**src/rtl/arm_pkg.sv**
```systemverilog
// Shared widths and constants for the ARM data-processing datapath.
package arm_pkg;
  localparam int WORD_W  = 32;
  localparam int IMM8_W  = 8;
  localparam int ROT_W   = 4;
  localparam int SHAMT_W = 5;

  localparam logic [WORD_W-1:0] WORD_ZERO = '0;

  function automatic logic [WORD_W-1:0] zext_imm8(input logic [IMM8_W-1:0] imm);
    return {{(WORD_W-IMM8_W){1'b0}}, imm};
  endfunction
endpackage

```
**src/rtl/barrel_ror32.sv**
```systemverilog
// Combinational 32-bit rotate-right built from log2 stages (1/2/4/8/16).
module barrel_ror32
  import arm_pkg::*;
(
  input  logic [WORD_W-1:0]  data,
  input  logic [SHAMT_W-1:0] amount,
  output logic [WORD_W-1:0]  result
);

  logic [WORD_W-1:0] stage [0:SHAMT_W];

  assign stage[0] = data;

  // Stage gi rotates by 2**gi when its amount bit is set.
  generate
    for (genvar gi = 0; gi < SHAMT_W; gi++) begin : g_stage
      localparam int SH = 1 << gi;
      assign stage[gi+1] = amount[gi]
                         ? {stage[gi][SH-1:0], stage[gi][WORD_W-1:SH]}
                         : stage[gi];
    end
  endgenerate

  assign result = stage[SHAMT_W];

endmodule

```
**src/rtl/right_rotator_32.sv**
```systemverilog
// Registered ARM immediate-operand rotator: ROR(zext(imm8), 2*rotate_imm)
// plus shifter carry-out, loaded on EN.
module right_rotator_32
  import arm_pkg::*;
(
  input  logic              clk,
  input  logic              rst_n,
  input  logic              EN,
  input  logic              CarryFlag,
  input  logic [IMM8_W-1:0] immediate,
  input  logic [ROT_W-1:0]  rotate_imm,
  output logic [WORD_W-1:0] Y,
  output logic              Carry
);

  logic [WORD_W-1:0] ext;
  logic [WORD_W-1:0] rot;
  logic              carry_next;

  assign ext = zext_imm8(immediate);

  barrel_ror32 u_ror (
    .data   (ext),
    .amount ({rotate_imm, 1'b0}),
    .result (rot)
  );

  // A zero rotate leaves the C flag untouched; otherwise carry is the new MSB.
  always_comb begin
    carry_next = rot[WORD_W-1];
    if (rotate_imm == '0) begin
      carry_next = CarryFlag;
    end
  end

  always_ff @(posedge clk or negedge rst_n) begin
    if (!rst_n) begin
      Y     <= WORD_ZERO;
      Carry <= 1'b0;
    end else if (EN) begin
      Y     <= rot;
      Carry <= carry_next;
    end
  end

endmodule

```
**config.mk**
```make
export PLATFORM = ihp-sg13g2
export DESIGN_NAME = right_rotator_32
export DESIGN_NICKNAME = d
export VERILOG_FILES = /design/src/rtl/arm_pkg.sv /design/src/rtl/barrel_ror32.sv /design/src/rtl/right_rotator_32.sv
export SDC_FILE = /design/constraint.sdc
export NUM_CORES = 1
export LEC_CHECK = 0
export BUFFER_PORTS_ARGS = -buffer_cell sg13g2_buf_2
export CORE_MARGIN = 24
export CORE_UTILIZATION = 48
export CTS_CLUSTER_DIAMETER = 100
export DETAILED_ROUTE_END_ITERATION = 10
export PLACE_DENSITY_LB_ADDON = 0.08
export SLEW_MARGIN = 0
export SYNTH_ARGS = -nofsm -noshare
export SYNTH_HDL_FRONTEND = slang
export SYNTH_SLANG_ARGS = --single-unit
```
**constraint.sdc**
```tcl
create_clock -name clk -period 0.8 [get_ports clk]
set_input_delay 0 -clock clk [delete_from_list [all_inputs] [get_ports clk]]
set_output_delay 0 -clock clk [all_outputs]
set_load 0.1 [all_outputs]
```
==> summary.txt, run 1 <==
Route
  • Post-route DRC: 0
  • DRC marker count from the first detailed-route iteration: 50
  • Vias per cell: 6.05
  • Total Wirelength: 6940 µm
  • Remaining antenna violation count after routing: 0
  • WL/cell: 27.0 µm
  • Drt pass-1 iters: 4
  • Vias post-DR: 1555

Critical path
  • CP arrival: 0.64 ns
  • CP Max Fanout: 2
  • CP delay by family, top: buffers and inverters
  • CP Class: reg2out
  • Required @ worst endpoint: 0.80 ns
  • Delay of the slowest critical-path stage: 0.22 ns
  • Slowest CP cell: buf_2
  • Worst Setup Start Kind: flop
  • Crit. End Element: output port
  • Critical-path cell list: buf_2
  • Buf/Inv on CP: 1

Global route
  • First-pass GRT wire length: 10600 µm
  • GR Overflow Total: 0
  • Initial antenna violation count: 0
  • Largest net degree at the start of global routing: 9
  • Total Routing Usage GR: 6.07%
  • Vias in the first global route: 1592

Clock tree
  • Clk Latency, worst-skew pair: 0.22 ns
  • CTS tree: done
  • CTS clock-pin slew for the worst setup and hold paths: 0.04 ns
  • # H-tree levels: 3
  • Root Buffer: buf_4
  • CTS Buffer Depth: 2
  • Post-CTS resize count: 0
  • Post-CTS Hold Fix Bufs: 0
  • Clock sink total: 33
  • Postcts setup bufs: 0
  • Num CTS Buffers: 9

STA
  • Final Max Tran Viols: 0
  • Fmax: 1570 MHz
  • Tcrit/Tclk final: 79.7%
  • Worst slew pin tran: 0.284 ns
  • Final Hold Viols: 0
  • Final Skew: 0 ns
  • Setup-failing EPs final: 0
  • Unrepaired setup endpoints after global routing: false
  • Max-fanout violation count: 0
  • Crit path time final: 0.637 ns
  • Post-route setup slack: 0.163 ns
  • Slew Limit Headroom: 88.7%

Placement
  • Placer Congestion: 0.553
  • Instance area at placement: 3520 µm²
  • # placed instances: 241
  • Port Buffer Count: 48
  • Pre-CTS setup slack: -0.0424 ns
  • Post-DP HPWL: 5660 µm

Yosys
  • Syn_nets: 192
  • Sequential-to-total area share from yosys stat: 53.1%
  • Cell variety after synth: 21
  • Yosys top cell by area: dfrbpq_1
  • Count leader, synth: o21ai_1
  • Most common library cells after synthesis: o21ai_1 (36), dfrbpq_1 (33), nand2_1 (26)
  • Yosys reg bits: 33
  • Synth Flop Type: dfrbpq_1
  • Synthesized instance count: 176
  • Syn Area/Cell: 17.3 µm²
  • Top cells by area, synth: dfrbpq_1 (53%), o21ai_1 (11%), nand2_1 (6.2%)
  • Yosys top cell area share: 53.1%
  • Post-Syn Area: 3040 µm²
  • Yosys warns: 1

Cells and area
  • Syn-to-layout area delta: 21.3%
  • Share of cells above drive strength 1: 25.3%
  • Post-route cell area: 3690 µm²
  • Util after Layout: 61.7%
  • Non-filler cells, final: 257
  • Diodes inserted: 0
  • Fill count: 320
  • Final nets: 268

Run
  • Max Cap Viol: 0

Floorplan
  • N_taps: 0
  • Row cnt: 20
  • Initial Util: 50.8%
  • Die area: 16300 µm²
  • Die Y: 128 µm
  • Die X: 128 µm
  • Number of top-level pins: 49
  • CORE AREA: 5990 µm²

Min path
  • HP Class: in2async

Power and ir drop
  • Design Power: 4.05 mW
  • Worst vdd ir: 4.63 mV
  • Power per cell area: 1100 nW/µm²
  • Static leakage: 163 nW

Outcome
  • Outcome: complete, no violations
worst paths after layout:
kind / startpoint / to / slack (ns) / cells past startpoint
worst max-delay path: Y[22]$_DFFE_PN0P_ / Y[22] / 0.16 / 1
worst min-delay path: rst_n / Y[3]$_DFFE_PN0P_ / 0.04 / 1
worst max register to register: Y[22]$_DFFE_PN0P_ / Y[22]$_DFFE_PN0P_ / 0.34 / 2
worst min register to register: Y[24]$_DFFE_PN0P_ / Y[24]$_DFFE_PN0P_ / 0.29 / 2
max in group asynchronous: rst_n / Y[1]$_DFFE_PN0P_ / 0.47 / 2
min in group clk: CarryFlag / Carry$_DFFE_PN0P_ / 0.06 / 4
routing by layer:
layer | share of wire (%) | vias to the layer above | wire length [µm] | global-route usage (%)
Metal3 | 46 | 41 | 3190 | 9.85
Metal2 | 51 | 709 | 3550 | 14.9
Metal5 | 0 | - | 0 | 0
Metal1 | - | 805 | - | -
Metal4 | 2.9 | 0 | 198 | 0.0582
report_power, final:
group          switching, mW  internal, mW
Sequential            0.0354          2.37
Combinational          0.615         0.190
Clock                  0.402         0.438
Total                   1.05          3.00
layout by cell type (no fill, tap or decap):
cell type and n:
or2_1 2, a21o_1 2, a21oi_1 7, nor2_1 3, inv_2 1, mux2_1 6
buf_1 21, buf_2 53, o21ai_1 36, nand3_1 1, a22oi_1 16, nor2b_1 5
nand2b_1 4, nand2_1 26, and3_1 6, dfrbpq_1 33, mux2_2 2, inv_1 13
and2_1 11, buf_4 9
logic make-up (layout without fill, tap and decap cells):
group	count (synthesis)	count (layout)	synth area share [%]
AOI/OAI and AO/OA	61	61	19.4
and+or+nand+nor	58	58	16.3
DFF	33	33	53.1
buffers and inverters	16	97	6.38
muxes	8	8	4.89
per-stage QoR:
step	hold slack (ns)	TNS (ns)
3_3_place_gp	0.272	-0.000895
5_1_grt	0.0250	0
6_report	0.0382	0
3_5_place_dp	0.267	-0.167
4_1_cts	0.0313	0
2_1_floorplan	0.0970	0
area by class of cell:
cell class / count / area [µm²] / area share [%]
Timing Repair Buffer: 74 / 633 / 17.1
Sequential cell: 33 / 1620 / 43.8
Inverter: 7 / 39.9 / 1.08
Clock buffer: 9 / 131 / 3.54
Clock inverter: 7 / 38.1 / 1.03
Multi-Input combinational cell: 127 / 1230 / 33.4
state kept, by name, indices dropped and copies added (netlist names):
| name | count |
|---|---|
| Y | 32 |
| Carry | 1 |
No activity file was read; power rests on OpenSTA's default activity.
==> run 2, diff against run 1 <==
--- a/config.mk
+++ b/config.mk
@@ -5,9 +5,10 @@
 export SDC_FILE = /design/constraint.sdc
 export NUM_CORES = 1
 export LEC_CHECK = 0
+export ABC_AREA = 1
 export BUFFER_PORTS_ARGS = -buffer_cell sg13g2_buf_2
 export CORE_MARGIN = 24
-export CORE_UTILIZATION = 48
+export CORE_UTILIZATION = 54
 export CTS_CLUSTER_DIAMETER = 100
 export DETAILED_ROUTE_END_ITERATION = 10
 export PLACE_DENSITY_LB_ADDON = 0.08
==> summary.txt, run 2 <==
Floorplan
  • Die X: 126 µm
  • Die Y: 126 µm
  • Initial Util: 58.5%
  • CORE AREA: 5550 µm²
  • Row cnt: 19
  • Number of top-level pins: 49
  • Die area: 15800 µm²
  • N_taps: 0

Critical path
  • CP delay by family, top: buffers and inverters
  • CP Class: reg2out
  • Critical-path cell list: buf_2
  • CP arrival: 0.65 ns
  • CP Depth: 1
  • Delay of the slowest critical-path stage: 0.23 ns
  • CP Max Fanout: 2
  • Slowest CP cell: buf_2
  • Worst Setup Start Kind: flop
  • Buf/Inv on CP: 1
  • Crit. End Element: output port
  • Required @ worst endpoint: 0.80 ns
  • R2R depth: 3

Route
  • Drt pass-1 iters: 4
  • Total Wirelength: 7000 µm
  • WL/cell: 22.4 µm
  • Vias per cell: 5.44
  • DRC marker count from the first detailed-route iteration: 75
  • WL Metal2: 3700 µm
  • Vias post-DR: 1698
  • Metal4 routed WL: 206 µm
  • WL Metal3: 3100 µm
  • Remaining antenna violation count after routing: 0
  • Post-route DRC: 0

STA
  • Slew Limit Headroom: 90.5%
  • Final Skew: 0 ns
  • Crit path time final: 0.648 ns
  • Post-route setup slack: 0.152 ns
  • Setup-failing EPs final: 0
  • Total negative slack: 0 ns
  • Final Max Tran Viols: 0
  • Fmax: 1540 MHz
  • Unrepaired setup endpoints after global routing: false
  • Tcrit/Tclk final: 80.9%
  • Worst slew pin tran: 0.239 ns
  • Final Hold Viols: 0
  • Max-fanout violation count: 0

Clock tree
  • Num CTS Buffers: 9
  • CTS tree: done
  • CTS clock-pin slew for the worst setup and hold paths: 0.04 ns
  • Root Buffer: buf_4
  • Clk Latency, worst-skew pair: 0.22 ns
  • # H-tree levels: 3
  • Clock sink total: 33
  • CTS Buffer Depth: 2

Yosys
  • Post-Syn Area: 3250 µm²
  • Count leader, synth: nand2_1
  • Syn Area/Cell: 14.1 µm²
  • Sequential-to-total area share from yosys stat: 49.8%
  • Synthesized instance count: 230
  • Yosys warns: 1
  • Cell variety after synth: 23
  • Top cells by area, synth: dfrbpq_1 (50%), nand2_1 (20%), nand3_1 (6.4%)
  • Most common library cells after synthesis: nand2_1 (91), dfrbpq_1 (33), nand3_1 (23)
  • Synth Flop Type: dfrbpq_1
  • Yosys reg bits: 33
  • Yosys top cell area share: 49.8%
  • Yosys top cell by area: dfrbpq_1
  • Syn_nets: 246

Placement
  • Post-DP HPWL: 5680 µm
  • Pre-CTS setup slack: 0.0212 ns
  • Placer Congestion: 0.516
  • Port Buffer Count: 48

Power and ir drop
  • Power per cell area: 1040 nW/µm²
  • Worst vdd ir: 10.8 mV
  • Static leakage: 119 nW

Cells and area
  • Util after Layout: 71.4%
  • Share of cells above drive strength 1: 24.0%
  • Largest registers: Y x32, Carry x1
  • Largest Register: Y
  • Syn-to-layout area delta: 22.0%
  • Max reg flops: 32
  • Diodes inserted: 0
  • Most common cell after layout, fill and taps aside: nand2_1
  • Final nets: 323
  • Most frequent cells in the layout: nand2_1 (91), buf_2 (53), dfrbpq_1 (31)

Run
  • Max Cap Viol: 0

Global route
  • Vias in the first global route: 1770
  • Total Routing Usage GR: 6.34%
  • Largest net degree at the start of global routing: 9
  • First-pass GRT wire length: 11000 µm
  • GR Overflow Total: 0
  • Initial antenna violation count: 0

Outcome
  • Outcome: complete, no violations

Min path
  • HP Class: in2async
## run 2: worst paths after layout
path	from	endpoint	slack, ns
setup / recovery	Y[29]$_DFFE_PN0P_	Y[29]	0.15
max in group asynchronous	rst_n	Y[25]$_DFFE_PN0P_	0.47
hold / removal	rst_n	Y[23]$_DFFE_PN0P_	0.01
min in group clk	EN	Y[21]$_DFFE_PN0P_	0.02
hold reg to reg	Y[18]$_DFFE_PN0P_	Y[18]$_DFFE_PN0P_	0.29
setup reg to reg	Y[23]$_DFFE_PN0P_	Y[23]$_DFFE_PN0P_	0.30
## run 2: per-stage QoR
stage	power, mW	instances	hold slack, ns	cell area (µm²)
detailed placement	3.31	295	0.225	3780
floorplan	3.08	230	0.0970	3250
global route	4.29	312	0.00784	3960
finish	4.13	312	0.0149	3960
global placement	3.31	295	0.222	3780
CTS	4.17	312	0.00198	3960
## run 2: what timing repair did
| action | CTS | global route |
|---|---|---|
| resized for setup | 0 | 0 |
| hold buffers | 1 | 0 |
| endpoints found under the hold margin | 1 | 0 |
| setup buffers | 0 | 0 |
## run 2: layout make-up
type                    instances  area [µm²]
fillers                       294        1590
clock inverters                 7        38.1
multi-input cells             169        1380
repair buffers                 76         689
inverters                      18         103
clock buffers                   9         131
flip-flops and latches         33        1620
## run 2: cells by family (layout without fill, tap and decap cells)
family	count (synthesis)	in the layout	share of synthesized area (%)
compound gates	24	24	7.04
flops	33	33	49.8
buf+inv	28	110	7.71
simple gates	145	145	35.4
## run 2: power breakdown
part	internal (mW)	switching [mW]	total, mW
sequential	2.38	0.0388	2.42
clock	0.438	0.408	0.846
combinational	0.196	0.668	0.864
## run 2: routing by layer
layer / track usage (%) / vias up / part of all wire [%]
Metal2: 15.6 / 740 / 53
Metal5: 0 / - / 0
Metal1: - / 926 / -
Metal3: 10.4 / 32 / 44
Metal4: 0 / 0 / 2.9
==> run 3, diff against run 2 <==
--- a/config.mk
+++ b/config.mk
@@ -5,10 +5,10 @@
 export SDC_FILE = /design/constraint.sdc
 export NUM_CORES = 1
 export LEC_CHECK = 0
-export ABC_AREA = 1
+export ABC_AREA = 0
 export BUFFER_PORTS_ARGS = -buffer_cell sg13g2_buf_2
 export CORE_MARGIN = 24
-export CORE_UTILIZATION = 54
+export CORE_UTILIZATION = 53
 export CTS_CLUSTER_DIAMETER = 100
 export DETAILED_ROUTE_END_ITERATION = 10
 export PLACE_DENSITY_LB_ADDON = 0.08
==> summary.txt, run 3 (synthesis results as in run 1) <==
Outcome
  • Outcome: complete, no violations

Clock tree
  • CTS clock-pin slew for the worst setup and hold paths: 0.04 ns
  • Postcts setup bufs: 0
  • Num CTS Buffers: 9
  • Root Buffer: buf_4
  • # H-tree levels: 3
  • Clk Latency, worst-skew pair: 0.22 ns
  • Post-CTS Hold Fix Bufs: 0
  • CTS tree: done
  • Clock sink total: 33
  • CTS Buffer Depth: 2
  • Post-CTS resize count: 0

Critical path
  • Required @ worst endpoint: 0.80 ns
  • CP Max Fanout: 2
  • Reg2reg end: Y[7]$_DFFE_PN0P_
  • Reg-to-Reg Start: Y[7]$_DFFE_PN0P_
  • Critical-path cell list: buf_2
  • Buf/Inv on CP: 1
  • Delay of the slowest critical-path stage: 0.23 ns
  • R2R depth: 2
  • Worst reg2reg setup slack: 0.32 ns
  • Slowest CP cell: buf_2
  • CP delay by family, top: buffers and inverters
  • CP Class: reg2out
  • Worst Setup Start Kind: flop
  • Crit. End Element: output port
  • CP arrival: 0.65 ns

Min path
  • HP Class: in2async

STA
  • Final Skew: 0 ns
  • Crit path time final: 0.645 ns
  • Unrepaired setup endpoints after global routing: false
  • Slew Limit Headroom: 91.2%
  • Final Max Tran Viols: 0
  • Worst slew pin tran: 0.222 ns
  • Fmax: 1550 MHz
  • Post-route setup slack: 0.155 ns
  • Final Hold Viols: 0
  • Total negative slack: 0 ns
  • Tcrit/Tclk final: 80.6%
  • Setup-failing EPs final: 0
  • Max-fanout violation count: 0

Power and ir drop
  • Worst vdd ir: 10.0 mV
  • Power per cell area: 1100 nW/µm²
  • Static leakage: 127 nW

Floorplan
  • Initial Util: 56.3%
  • Die Y: 124 µm
  • Row cnt: 19
  • Number of top-level pins: 49
  • Die X: 124 µm
  • Die area: 15300 µm²
  • N_taps: 0
  • CORE AREA: 5410 µm²

Route
  • Vias per cell: 6.07
  • Remaining antenna violation count after routing: 0
  • WL/cell: 27.1 µm
  • DRC marker count from the first detailed-route iteration: 85
  • Post-route DRC: 0
  • Drt pass-1 iters: 4
  • Vias post-DR: 1565
  • Total Wirelength: 7000 µm

Cells and area
  • Syn-to-layout area delta: 21.6%
  • Diodes inserted: 0
  • Max reg flops: 32
  • Most frequent cells in the layout: buf_2 (55), o21ai_1 (36), dfrbpq_1 (33)
  • Largest Register: Y
  • Final nets: 269
  • Largest registers: Y x32, Carry x1
  • Most common cell after layout, fill and taps aside: buf_2
  • Post-route cell area: 3700 µm²
  • Share of cells above drive strength 1: 26.0%

Global route
  • Largest net degree at the start of global routing: 9
  • Vias in the first global route: 1593
  • First-pass GRT wire length: 10500 µm
  • Total Routing Usage GR: 6.25%
  • GR Overflow Total: 0
  • Initial antenna violation count: 0

Run
  • Max Cap Viol: 0

Placement
  • Post-DP HPWL: 5580 µm
  • Pre-CTS setup slack: -0.0293 ns
  • Port Buffer Count: 48
  • Instance area at placement: 3530 µm²
  • Placer Congestion: 0.520
==> run 3: cell count changes in the layout (fill, tap and decap cells not counted), sizes merged, moves of 3 or more <==
cell / delta
nand3: -22
and3: +5
nor3: -3
o21ai: +20
a21oi: +5
nand2: -68
a22oi: +10
and2: +9
nor2b: +5
nor2: -12
inv: -11
mux2: +8
==> run 3: final cells by class <==
| class | count | area, µm² |
|---|---|---|
| timing repair buffer | 75 | 644 |
| inverter | 7 | 39.9 |
| fill | 277 | 1710 |
| clock buffer | 9 | 131 |
| multi-input combinational | 127 | 1230 |
| sequential | 33 | 1620 |
| clock inverter | 7 | 38.1 |
==> run 3: where the power goes <==
| group | switching [mW] | internal, mW |
|---|---|---|
| Clock | 0.404 | 0.438 |
| Combinational | 0.619 | 0.194 |
| Sequential | 0.0364 | 2.37 |
| Total | 1.06 | 3.00 |
==> run 3: metal layers <==
layer / global-route usage (%) / wire length, µm / vias to the layer above
Metal1: - / - / 801
Metal2: 16.2 / 3700 / 720
Metal3: 9.61 / 3040 / 42
Metal4: 0 / 248 / 2
Metal5: 0 / 8 / -
==> run 3: metrics by stage <==
step	util (%)	hold WS, ns	std cells	power [mW]
after CTS	68.4	0.0267	258	4.09
after global placement	65.3	0.244	242	3.23
after detailed placement	65.3	0.256	242	3.25
after global routing	68.4	0.0117	258	4.20
final	68.4	0.0271	258	4.06
after floorplan	-	0.0970	176	3.03
==> run 3: worst max-delay path by stage <==
stage | from | end | slack, ns | depth (start not counted)
5_1_grt | Y[7]$_DFFE_PN0P_ | Y[7] | 0.10 | 1
3_3_place_gp | rotate_imm[1] | Y[27]$_DFFE_PN0P_ | 0.02 | 5
6_report | Y[7]$_DFFE_PN0P_ | Y[7] | 0.15 | 1
2_1_floorplan | Carry$_DFFE_PN0P_ | Carry$_DFFE_PN0P_ | 0.03 | 2
4_1_cts | Y[7]$_DFFE_PN0P_ | Y[7] | 0.14 | 1
3_5_place_dp | rotate_imm[0] | Y[10]$_DFFE_PN0P_ | -0.03 | 6
